<file path="src/rtl/cnt_dly_cfg_ctrl.sv">
// Configuration sequencer for a bank of CNT/DLY macrocells: validates a host
// command, then freezes, loads and releases the target cell before responding.
module cnt_dly_cfg_ctrl #(
  parameter int N_CELLS     = 4,
  parameter int CELL_W      = 2,
  parameter int DATA_W      = 14,
  parameter int HOLD_CYCLES = 2
) (
  input  logic                   clk,
  input  logic                   rst,
  input  logic                   cfg_valid,
  output logic                   cfg_ready,
  input  logic [CELL_W-1:0]      cfg_cell,
  input  logic [3:0]             cfg_clk_sel,
  input  logic [1:0]             cfg_edge,
  input  logic [1:0]             cfg_func,
  input  logic                   cfg_ws,
  input  logic [DATA_W-1:0]      cfg_data,
  output logic                   rsp_valid,
  input  logic                   rsp_ready,
  output logic [1:0]             rsp_code,
  output logic                   busy,
  output logic [N_CELLS-1:0]     cell_hold,
  output logic [N_CELLS-1:0]     cell_load,
  output logic [4*N_CELLS-1:0]   cell_clk_sel,
  output logic [2*N_CELLS-1:0]   cell_edge,
  output logic [2*N_CELLS-1:0]   cell_func,
  output logic [N_CELLS-1:0]     cell_ws,
  output logic [DATA_W*N_CELLS-1:0] cell_data
);

  localparam int HCW = (HOLD_CYCLES > 1) ? $clog2(HOLD_CYCLES) : 1;
  localparam logic [HCW-1:0] HOLD_LAST = HCW'(HOLD_CYCLES - 1);

  typedef enum logic [2:0] {
    S_IDLE,
    S_CHECK,
    S_HOLD,
    S_LOAD,
    S_RESP
  } state_t;

  state_t              state_q, state_d;
  logic [HCW-1:0]      hold_cnt_q, hold_cnt_d;
  logic [1:0]          code_q, code_d;

  logic [CELL_W-1:0]   cmd_cell_q;
  logic [3:0]          cmd_clk_q;
  logic [1:0]          cmd_edge_q;
  logic [1:0]          cmd_func_q;
  logic                cmd_ws_q;
  logic [DATA_W-1:0]   cmd_data_q;

  logic                cfg_ready_q, rsp_valid_q, busy_q;
  logic [N_CELLS-1:0]  hold_q, load_q;
  logic [N_CELLS-1:0]  target_onehot;

  always_comb begin
    state_d    = state_q;
    hold_cnt_d = hold_cnt_q;
    code_d     = code_q;
    case (state_q)
      S_IDLE: begin
        if (cfg_valid && cfg_ready_q) state_d = S_CHECK;
      end
      S_CHECK: begin
        // Error priority: bad cell, reserved clock, unsupported mode.
        if ({1'b0, cmd_cell_q} >= (CELL_W + 1)'(N_CELLS))        code_d = 2'b01;
        else if (cmd_clk_q >= 4'b1101)                            code_d = 2'b10;
        else if (cmd_func_q == 2'b11)                             code_d = 2'b11;
        else if (cmd_func_q == 2'b00 && cmd_edge_q == 2'b00)      code_d = 2'b11;
        else                                                      code_d = 2'b00;
        hold_cnt_d = '0;
        state_d    = (code_d == 2'b00) ? S_HOLD : S_RESP;
      end
      S_HOLD: begin
        if (hold_cnt_q == HOLD_LAST) state_d = S_LOAD;
        else                         hold_cnt_d = hold_cnt_q + 1'b1;
      end
      S_LOAD: state_d = S_RESP;
      S_RESP: begin
        if (rsp_ready) state_d = S_IDLE;
      end
      default: state_d = S_IDLE;
    endcase
  end

  always_ff @(posedge clk) begin
    if (rst) begin
      state_q     <= S_IDLE;
      hold_cnt_q  <= '0;
      code_q      <= 2'b00;
      cfg_ready_q <= 1'b1;
      rsp_valid_q <= 1'b0;
      busy_q      <= 1'b0;
      hold_q      <= '0;
      load_q      <= '0;
    end else begin
      state_q     <= state_d;
      hold_cnt_q  <= hold_cnt_d;
      code_q      <= code_d;
      // Status outputs are registered from the next state so they line up with it.
      cfg_ready_q <= (state_d == S_IDLE);
      rsp_valid_q <= (state_d == S_RESP);
      busy_q      <= (state_d != S_IDLE);
      hold_q      <= (state_d == S_HOLD || state_d == S_LOAD) ? target_onehot : '0;
      load_q      <= (state_d == S_LOAD) ? target_onehot : '0;
    end
  end

  always_ff @(posedge clk) begin
    if (rst) begin
      cmd_cell_q <= '0;
      cmd_clk_q  <= '0;
      cmd_edge_q <= '0;
      cmd_func_q <= '0;
      cmd_ws_q   <= 1'b0;
      cmd_data_q <= '0;
    end else if (state_q == S_IDLE && cfg_valid) begin
      cmd_cell_q <= cfg_cell;
      cmd_clk_q  <= cfg_clk_sel;
      cmd_edge_q <= cfg_edge;
      cmd_func_q <= cfg_func;
      cmd_ws_q   <= cfg_ws;
      cmd_data_q <= cfg_data;
    end
  end

  genvar gi;
  generate
    for (gi = 0; gi < N_CELLS; gi++) begin : g_cell
      logic [3:0]        clk_q;
      logic [1:0]        edge_q;
      logic [1:0]        func_q;
      logic              ws_q;
      logic [DATA_W-1:0] data_q;

      assign target_onehot[gi] = (cmd_cell_q == CELL_W'(gi));

      always_ff @(posedge clk) begin
        if (rst) begin
          clk_q  <= 4'b0000;
          edge_q <= 2'b11;
          func_q <= 2'b00;
          ws_q   <= 1'b1;
          data_q <= '0;
        end else if (state_q == S_LOAD && target_onehot[gi]) begin
          clk_q  <= cmd_clk_q;
          edge_q <= cmd_edge_q;
          func_q <= cmd_func_q;
          ws_q   <= cmd_ws_q;
          data_q <= cmd_data_q;
        end
      end

      assign cell_clk_sel[4*gi +: 4]        = clk_q;
      assign cell_edge[2*gi +: 2]           = edge_q;
      assign cell_func[2*gi +: 2]           = func_q;
      assign cell_ws[gi]                    = ws_q;
      assign cell_data[DATA_W*gi +: DATA_W] = data_q;
    end
  endgenerate

  assign cfg_ready = cfg_ready_q;
  assign rsp_valid = rsp_valid_q;
  assign rsp_code  = code_q;
  assign busy      = busy_q;
  assign cell_hold = hold_q;
  assign cell_load = load_q;

endmodule

</file>
<file path="config.mk">
export PLATFORM = ihp-sg13g2
export DESIGN_NAME = cnt_dly_cfg_ctrl
export DESIGN_NICKNAME = d
export VERILOG_FILES = /design/src/rtl/cnt_dly_cfg_ctrl.sv
export SDC_FILE = /design/constraint.sdc
export NUM_CORES = 1
export LEC_CHECK = 0
export ABC_AREA = 1
export BUFFER_PORTS_ARGS = -buffer_cell sg13g2_buf_2
export CORE_MARGIN = 35
export CORE_UTILIZATION = 54
export CTS_CLUSTER_SIZE = 4
export DETAILED_ROUTE_END_ITERATION = 10
export PLACE_DENSITY = 0.82
export SKIP_LAST_GASP = 1
export SLEW_MARGIN = 30
export SYNTH_ARGS = -nofsm -noshare
export SYNTH_HDL_FRONTEND = slang
export SYNTH_SLANG_ARGS = --single-unit
</file>
<file path="constraint.sdc">
create_clock -name clk -period 1 [get_ports clk]
set_input_delay 0.1 -clock clk [delete_from_list [all_inputs] [get_ports clk]]
set_output_delay 0.1 -clock clk [all_outputs]
set_load 0.1 [all_outputs]
</file>
==> impl_metrics.ini, run 1 <==
[floorplanning]
start_util_pct = 55.5
rows = 35
die_w_um = 206
die_h_um = 206
taps = 0
core_area_um2 = 17900
ios = 134
die_area_um2 = 42300

[drt]
post_drt_wl_per_cell_um = 30.5
drt-initial-drc-count = 410
drt-total-wl_um = 28300
vias = 5281
metal2_length_um = 15800
ant_nets = 0
drc = 0
first_pass_iters = 4
wl_metal4_um = 1260
wl_metal3_um = 11300
viasPerCell = 5.70

[setup_path]
crit_chain = inv_2 -> nor2_2 -> nand2_2 -> nor3_2 -> buf_8 -> buf_8 -> o21ai_1 -> a21oi_1
crit_end = g_cell[1].clk_q[2]
startpoint_type = flip-flop
crit_top_cell = buf_8
reg2reg_from = state_q[1]
crit_fanout = 6
slowest_delay_ns = 0.19
worstSetupStartpoint = state_q[1]
required_ns = 1.29
cp-end-kind = flip-flop
critPathArrivalTime_ns = 1.37
cp_slowest_cell = dfrbpq_1
rr_worst_depth = 8
r2r_slack_ns = -0.08
worstSetupPathType = reg -> reg
r2r-end = g_cell[1].clk_q[2]

[clock_network]
cts.htree.levels = 5
root_buffer = buf_4
cts.sinks = 133
clk_pin_slew_ns = 0.04
cts_buffer_depth = 3
numCtsBuffers = 49
clk_latency_ns = 0.44
cts_tree = built

[timing]
min_period_ns = 1.08
worstMarginPinSlew_ns = 0.294
final-max-slew-violation-count = 0
hold_slack_ns = 0.0765
hold_viol_final = 0
tns_ns = -0.782
max_freq_ghz = 0.926
rsz0062_at_grt = true
fin_worst_skew_ns = 0.0193
drv_fanout = 1
period_share_pct = 108
worst_slack_ns = -0.0794
finalSetupViolCount = 44
slew_headroom_pct = 88.3

[power_and_ir_drop]
combPwrFrac_pct = 9.9
swShare_pct = 19.8
power_density_nw_per_um2 = 842
intPower_mw = 10.2
seq_power_share_pct = 59.0
vdd_ir_drop_max_v = 0.0116
pwr-share-clk_pct = 31.1
power_switching_mw = 2.53
power_leakage_nw = 333

[yosys]
synth_area_um2 = 9930
syn_avg_cell_area_um2 = 19.2
ys_seq_elements = 133
ys_warn_count = 1
synth_cells = 516
synth-seq-area-share_pct = 65.6
synthDistinctLibCells = 23

[cells_and_area]
area_growth_pct = 52.8
final_net_count = 952
drive_above_1_share_pct = 28.6
mostFrequentLayoutCells = tiehi (133), dfrbpq_1 (130), o21ai_1 (117), a21oi_1 (116), buf_4 (102)
final_util_pct = 84.7
layout_commonest_cell = tiehi
final_area_um2 = 15200
finalNonFillerCells = 927
antenna_cells = 0

[hold_path]
hp-start = cfg_valid
hold_path.class = in -> reg

[grt]
antenna_found_initial = 0
track_usage_pct = 7.78
grt_pass1_vias = 5080
grt_pass1_wl_um = 37100
gr-total-overflow = 0
grt_max_degree = 17

[run]
cap_violations = 0

[place]
gp_congestion = 0.544
io_buffers = 133
place_inst = 817
placed_area_um2 = 12500
dp_hpwl_um = 19000

[outcome]
violations = max-fanout violations, negative setup slack
status = finished, violations left
-- worst min-delay path by stage --
| stage | depth (start not counted) | endpoint | slack (ns) |
|---|---|---|---|
| 5_1_grt | 5 | cmd_cell_q[0] | 0.06 |
| 6_report | 5 | cmd_cell_q[0] | 0.08 |
| 2_1_floorplan | 2 | cmd_cell_q[0] | 0.24 |
| 3_5_place_dp | 2 | rsp_code[1] | 0.27 |
| 3_3_place_gp | 2 | rsp_code[1] | 0.27 |
| 4_1_cts | 5 | cmd_ws_q | 0.08 |
-- logic make-up after synthesis --
kind of cell           after synthesis  share of synthesized area [%]
AOI/OAI and AO/OA                  241                           22.1
DFF                                133                           65.6
buffers and inverters               93                           8.04
and+or+nand+nor                     48                           4.22
other                                1                         0.0731
-- power groups by stage --
stage	logic (mW)	registers [mW]	clock network, mW
global placement	1.02	7.58	0
detailed placement	1.04	7.59	0
CTS	1.13	7.52	3.94
global route	1.36	7.54	4.22
floorplan	0.449	7.82	0
finish	1.27	7.53	3.97
-- flip-flops by register name, summed over array words and instances, names as in the netlist, 2 cells and up --
| signal | flops |
|---|---|
| cmd_edge_q | 2 |
| g_cell.data_q | 56 |
| g_cell.clk_q | 16 |
| state_q | 3 |
| g_cell.ws_q | 4 |
| cmd_clk_q | 4 |
| cell_hold | 4 |
| cmd_cell_q | 2 |
| rsp_code | 2 |
| cmd_data_q | 14 |
| cmd_func_q | 2 |
| g_cell.func_q | 8 |
| cell_load | 4 |
| g_cell.edge_q | 8 |
-- repair_timing --
| action | in CTS | in global routing |
|---|---|---|
| hold endpoints to repair | 30 | 0 |
| hold buffers | 27 | 0 |
| pin swaps | 1 | 14 |
| setup buffers | 9 | 20 |
| gates resized for setup | 19 | 120 |
| endpoints found under the setup margin | 34 | 177 |
-- synth_stat cells, drive strengths merged --
cell      n  area share [%]
a21oi   122              11
a22oi     2            0.22
and3      1            0.13
buf      42             5.1
dfrbpq  133              66
inv      51             2.9
nand2    20             1.6
nand2b    1            0.15
nand3     2            0.18
nand4     1            0.11
nor2     13            0.99
nor2b     3            0.27
nor3      7            0.79
o21ai   117              11
tiehi     1           0.073
-- stage by stage --
stage               power, mW  setup slack [ns]
CTS                      12.6           -0.0315
detailed placement       8.63           -0.0531
finish                   12.8           -0.0794
global route             13.1            -0.132
global placement         8.60           -0.0144
floorplan                8.27           -0.0426
-- routing by layer --
| layer | global-route usage [%] | part of all wire (%) | vias to the layer above |
|---|---|---|---|
| Metal5 | 0 | 0.014 | - |
| Metal4 | 0 | 4.5 | 4 |
| Metal2 | 20.1 | 56 | 2502 |
| Metal1 | - | - | 2559 |
| Metal3 | 11.8 | 40 | 216 |
-- worst max-delay path, delay by kind of cell, from the launching register on --
| family | cells | cell delay, ns |
|---|---|---|
| AOI/OAI and AO/OA | 2 | 0.19 |
| and+or+nand+nor | 3 | 0.30 |
| buffers and inverters | 3 | 0.26 |
| DFF | 1 | 0.19 |
-- cell type report --
class | instances | area, um^2
repair buffers | 266 | 3820
inverters | 51 | 294
multi-input cells | 289 | 2680
clock buffers | 50 | 864
tie cells | 133 | 965
flip-flops and latches | 133 | 6520
fillers | 565 | 2730
clock inverters | 5 | 27.2
(Power assumes the default switching activity.)
==> run 2, diff against run 1 <==
--- a/config.mk
+++ b/config.mk
@@ -12,7 +12,6 @@
 export CTS_CLUSTER_SIZE = 4
 export DETAILED_ROUTE_END_ITERATION = 10
 export PLACE_DENSITY = 0.82
-export SKIP_LAST_GASP = 1
 export SLEW_MARGIN = 30
 export SYNTH_ARGS = -nofsm -noshare
 export SYNTH_HDL_FRONTEND = slang
==> run 2 against run 1 <==
  * The run still ends with max-fanout violations, negative setup slack unresolved
  * Global-route usage stayed put
  * Register-to-register slack about the same
  * Sequential power barely moved
  * Via count grew 0.66%
  * Combinational power is essentially flat
  * Routed wire length is 1.6% higher
  * Critical endpoint is now g_cell[2].data_q[11]
  * Largest power group unchanged
  * Highest routed layer unchanged
==> impl_metrics.ini, run 2 (synthesis gave the netlist of run 1 again) <==
[outcome]
status = finished, violations left
violations = max-fanout violations, negative setup slack

[drt]
viasPerCell = 5.75
first_pass_iters = 4
drt-total-wl_um = 28700
vias = 5316
post_drt_wl_per_cell_um = 31.1
metal2_length_um = 16200
ant_nets = 0
wl_metal4_um = 1210
drt-initial-drc-count = 428
drc = 0
wl_metal3_um = 11300

[setup_path]
worstSetupPathType = reg -> reg
rr_worst_depth = 8
crit_fanout = 8
required_ns = 1.29
slowest_delay_ns = 0.19
cp_slowest_cell = dfrbpq_1
worstSetupStartpoint = state_q[1]
reg2reg_from = state_q[1]
crit_end = g_cell[2].data_q[11]
r2r_slack_ns = -0.09
cp-end-kind = flip-flop
startpoint_type = flip-flop
crit_chain = inv_2 -> nor2_2 -> nand2_2 -> nor3_2 -> buf_8 -> buf_16 -> o21ai_1 -> a21oi_1
critPathArrivalTime_ns = 1.38
r2r-end = g_cell[2].data_q[11]

[floorplanning]
rows = 35
die_w_um = 206
taps = 0
die_area_um2 = 42300
core_area_um2 = 17900
start_util_pct = 55.5
die_h_um = 206
ios = 134

[clock_network]
numCtsBuffers = 49
clk_latency_ns = 0.43
cts.sinks = 133
cts_buffer_depth = 3
cts_tree = built
cts.htree.levels = 5
root_buffer = buf_4
clk_pin_slew_ns = 0.04

[cells_and_area]
largest_registers = g_cell.data_q: 56 flops, g_cell.clk_q: 16 flops, cmd_data_q: 14 flops
final_net_count = 950
mostFrequentLayoutCells = tiehi (133), dfrbpq_1 (130), o21ai_1 (117), a21oi_1 (110), buf_4 (101)
layout_commonest_cell = tiehi
area_growth_pct = 53.3
largest_reg_flops = 56
antenna_cells = 0
drive_above_1_share_pct = 29.4
regMostFlops = g_cell.data_q

[timing]
fin_worst_skew_ns = 0.0182
period_share_pct = 109
hold_slack_ns = 0.0740
final-max-slew-violation-count = 0
max_freq_ghz = 0.919
slew_headroom_pct = 89.1
finalSetupViolCount = 60
drv_fanout = 1
rsz0062_at_grt = true
hold_viol_final = 0
worstMarginPinSlew_ns = 0.273
min_period_ns = 1.09
worst_slack_ns = -0.0884

[hold_path]
hp-start = cfg_valid
hold_path.class = in -> reg

[grt]
grt_pass1_vias = 5075
antenna_found_initial = 0
grt_pass1_wl_um = 37100
grt_max_degree = 17
track_usage_pct = 7.78
gr-total-overflow = 0

[place]
io_buffers = 133
gp_congestion = 0.544
dp_hpwl_um = 19000

[power_and_ir_drop]
vdd_ir_drop_max_v = 0.0107
finalPower_mw = 12.8
power_density_nw_per_um2 = 841
power_leakage_nw = 333

[run]
cap_violations = 0
-- run 2: metrics by stage --
stage | utilization [%] | cells | instance area [um^2] | TNS [ns] | setup slack [ns]
finish | 85.0 | 925 | 15200 | -1.56 | -0.0884
global placement | 69.9 | 817 | 12500 | -0.0941 | -0.0144
detailed placement | 69.9 | 817 | 12500 | -0.570 | -0.0531
global route | 85.0 | 925 | 15200 | -6.36 | -0.142
CTS | 78.4 | 908 | 14000 | -0.474 | -0.0315
floorplan | - | 648 | 10900 | -1.77 | -0.0426
-- run 2: worst min path at each step --
stage	slack (ns)	to	depth (start not counted)
3_3_place_gp	0.27	rsp_code[1]	2
3_5_place_dp	0.27	rsp_code[1]	2
2_1_floorplan	0.24	cmd_cell_q[0]	2
4_1_cts	0.08	cmd_ws_q	5
6_report	0.07	cmd_cell_q[0]	5
5_1_grt	0.05	cmd_cell_q[0]	5
-- run 2: timing repair --
action,CTS,global route
pin swaps,1,14
endpoints found under the setup margin,34,177
hold buffers,27,0
setup buffers,9,18
gates resized for setup,20,128
hold endpoints to repair,30,0
gates cloned,0,0
-- run 2: critical path: cells and delay by family (launching register included) --
kind	cells	cell delay, ns
AND/OR/NAND/NOR	3	0.32
buffers and inverters	3	0.26
AO/OA/AOI/OAI	2	0.18
flip-flops	1	0.19
-- run 2: cell type report --
class                      count  area [um^2]
tie                          133          965
inverter                      51          294
fill                         549         2680
clock buffer                  50          864
clock inverter                 5         27.2
timing repair buffer         264         3840
multi-input combinational    289         2710
sequential                   133         6520
-- run 2: power by group --
group          switching [mW]  internal [mW]  total [mW]
Clock                    1.59           2.40        3.99
Sequential              0.103           7.43        7.53
Combinational           0.871          0.411        1.28
Total                    2.56           10.2        12.8
-- run 2: per-layer routing --
metal / vias up / share of wire [%] / global-route usage, %
Metal1: 2557 / - / -
Metal4: 2 / 4.2 / 0
Metal3: 207 / 39 / 11.8
Metal5: - / 0.010 / 0
Metal2: 2550 / 56 / 20.1
==> run 3, diff against run 2 <==
--- a/config.mk
+++ b/config.mk
@@ -7,11 +7,13 @@
 export LEC_CHECK = 0
 export ABC_AREA = 1
 export BUFFER_PORTS_ARGS = -buffer_cell sg13g2_buf_2
+export CELL_PAD_IN_SITES_DETAIL_PLACEMENT = 0
+export CELL_PAD_IN_SITES_GLOBAL_PLACEMENT = 1
 export CORE_MARGIN = 35
-export CORE_UTILIZATION = 54
+export CORE_UTILIZATION = 43
 export CTS_CLUSTER_SIZE = 4
 export DETAILED_ROUTE_END_ITERATION = 10
-export PLACE_DENSITY = 0.82
+export PLACE_DENSITY_LB_ADDON = 0.1
 export SLEW_MARGIN = 30
 export SYNTH_ARGS = -nofsm -noshare
 export SYNTH_HDL_FRONTEND = slang
==> run 3 against run 2 <==
  * First-iteration DRC count shrank 49%
  * Sequential share of layout area is 1.1 points lower
  * Die area up 17%
  * Setup slack improved by 0.049 ns
  * Register-to-register slack better by 0.05 ns
  * Utilization decreased by 15 points
  * Design area up 2.6%
  * The run still ends with max-fanout violations, negative setup slack unresolved
  * Largest power group unchanged
  * Flip-flop and latch count unchanged
  * Clock-buffer cell count unchanged
  * Clock skew shrank 0.012 ns
==> impl_metrics.ini, run 3 (synthesis gave the netlist of run 1 again) <==
[floorplanning]
die_w_um = 222
taps = 0
rows = 39
core_area_um2 = 22400
ios = 134
start_util_pct = 44.4
die_area_um2 = 49300
die_h_um = 222

[grt]
antenna_found_initial = 0
grt_pass1_vias = 4951
gr-total-overflow = 0
grt_max_degree = 17
track_usage_pct = 6.72
grt_pass1_wl_um = 36500

[place]
dp_hpwl_um = 19000
placed_area_um2 = 12500
io_buffers = 133
gp_congestion = 0.528

[setup_path]
required_ns = 1.24
startpoint_type = flip-flop
crit_fanout = 8
cp-end-kind = flip-flop
critPathArrivalTime_ns = 1.27
worstSetupPathType = reg -> reg

[drt]
post_drt_wl_per_cell_um = 26.9
first_pass_iters = 4
vias = 4866
wl_metal4_um = 356
ant_nets = 0
viasPerCell = 5.21
drc = 0
metal2_length_um = 14300
drt-total-wl_um = 25100
wl_metal3_um = 10500
drt-initial-drc-count = 217

[outcome]
status = finished, violations left
violations = max-fanout violations, negative setup slack

[cells_and_area]
largest_registers = g_cell.data_q: 56 flops, g_cell.clk_q: 16 flops, cmd_data_q: 14 flops
antenna_cells = 0
final_util_pct = 69.9
mostFrequentLayoutCells = buf_2 (146), tiehi (133), dfrbpq_1 (131), o21ai_1 (117), a21oi_1 (110)
regMostFlops = g_cell.data_q
final_net_count = 959
layout_commonest_cell = buf_2
fill_cells = 996
drive_above_1_share_pct = 29.8
area_growth_pct = 57.3
final_area_um2 = 15600
largest_reg_flops = 56

[power_and_ir_drop]
power_density_nw_per_um2 = 995
vdd_ir_drop_max_v = 0.0114
power_leakage_nw = 576

[timing]
final-max-slew-violation-count = 0
rsz0062_at_grt = true
finalSetupViolCount = 46
slew_headroom_pct = 90.3
hold_viol_final = 0
period_share_pct = 104
fin_worst_skew_ns = 0.00654
hold_slack_ns = 0.0228
drv_fanout = 1
max_freq_ghz = 0.962
tns_ns = -0.611
worst_slack_ns = -0.0393
worstMarginPinSlew_ns = 0.242
min_period_ns = 1.04

[clock_network]
root_buffer = buf_8
clk_latency_ns = 0.37
cts_buffer_depth = 3
cts_tree = built
cts.sinks = 133
clk_pin_slew_ns = 0.02
numCtsBuffers = 49
cts.htree.levels = 5

[run]
cap_violations = 0

[hold_path]
hold_path.class = in -> reg
==> run 3: cell count changes in the layout (fill, tap and decap cells not counted), moves of 3 or more <==
cell,previous run,this run
buf_1,51,54
buf_16,18,31
buf_2,79,146
buf_4,101,1
buf_8,38,65
==> run 3: layout make-up <==
class                           instances  area [um^2]  share of cell area (%)
Timing Repair Buffer                  273         3580                    22.9
Clock buffer                           50         1510                    9.67
Inverter                               51          310                    1.99
Tie cell                              133          965                    6.18
Sequential cell                       133         6520                    41.7
Clock inverter                          5         27.2                   0.174
Multi-Input combinational cell        289         2710                    17.3
==> run 3: report_power, final <==
| part | internal [mW] | total (mW) | switching, mW |
|---|---|---|---|
| Sequential | 7.45 | 7.53 | 0.0782 |
| Combinational | 0.470 | 1.31 | 0.838 |
| Clock | 4.76 | 6.70 | 1.94 |
| Total | 12.7 | 15.5 | 2.86 |
==> run 3: worst paths after layout <==
kind,endpoint,start,slack (ns),depth (start not counted)
setup / recovery,g_cell[3].edge_q[1],state_q[1],-0.04,11
hold reg to reg,g_cell[1].edge_q[0],g_cell[1].edge_q[0],0.30,2
setup reg to reg,g_cell[3].edge_q[1],state_q[1],-0.04,11
hold / removal,state_q[2],rsp_ready,0.02,4
==> run 3: critical path, cell delays in order (launching register included) <==
cell and delay (ns):
dfrbpq_2 0.19, inv_2 0.03, nor2_2 0.07, nand2_2 0.08
buf_1 0.09, inv_2 0.04, nand2b_2 0.09, inv_8 0.07
buf_16 0.09, buf_16 0.07, a21oi_2 0.05, o21ai_1 0.05
==> run 3: repair_timing <==
item                                    CTS  global route
setup buffers                            15            24
pin swaps                                 5            12
endpoints found under the setup margin   70           124
endpoints found under the hold margin    30             0
gates resized for setup                  37            59
hold buffers                             26             0
==> run 3: stage by stage <==
step                power (mW)  instances  setup WS, ns
global placement          8.63        816       -0.0632
global route              16.0        934        -0.120
detailed placement        8.64        818        -0.190
finish                    15.5        934       -0.0393
CTS                       15.4        914       -0.0570
floorplan                 8.27        648       -0.0426
==> run 3: metal layers <==
metal | vias up | global-route usage, % | part of all wire [%]
Metal5 | - | 0 | 0.048
Metal4 | 2 | 0 | 1.4
Metal3 | 78 | 10.2 | 42
Metal2 | 2215 | 17.4 | 57
Metal1 | 2571 | - | -
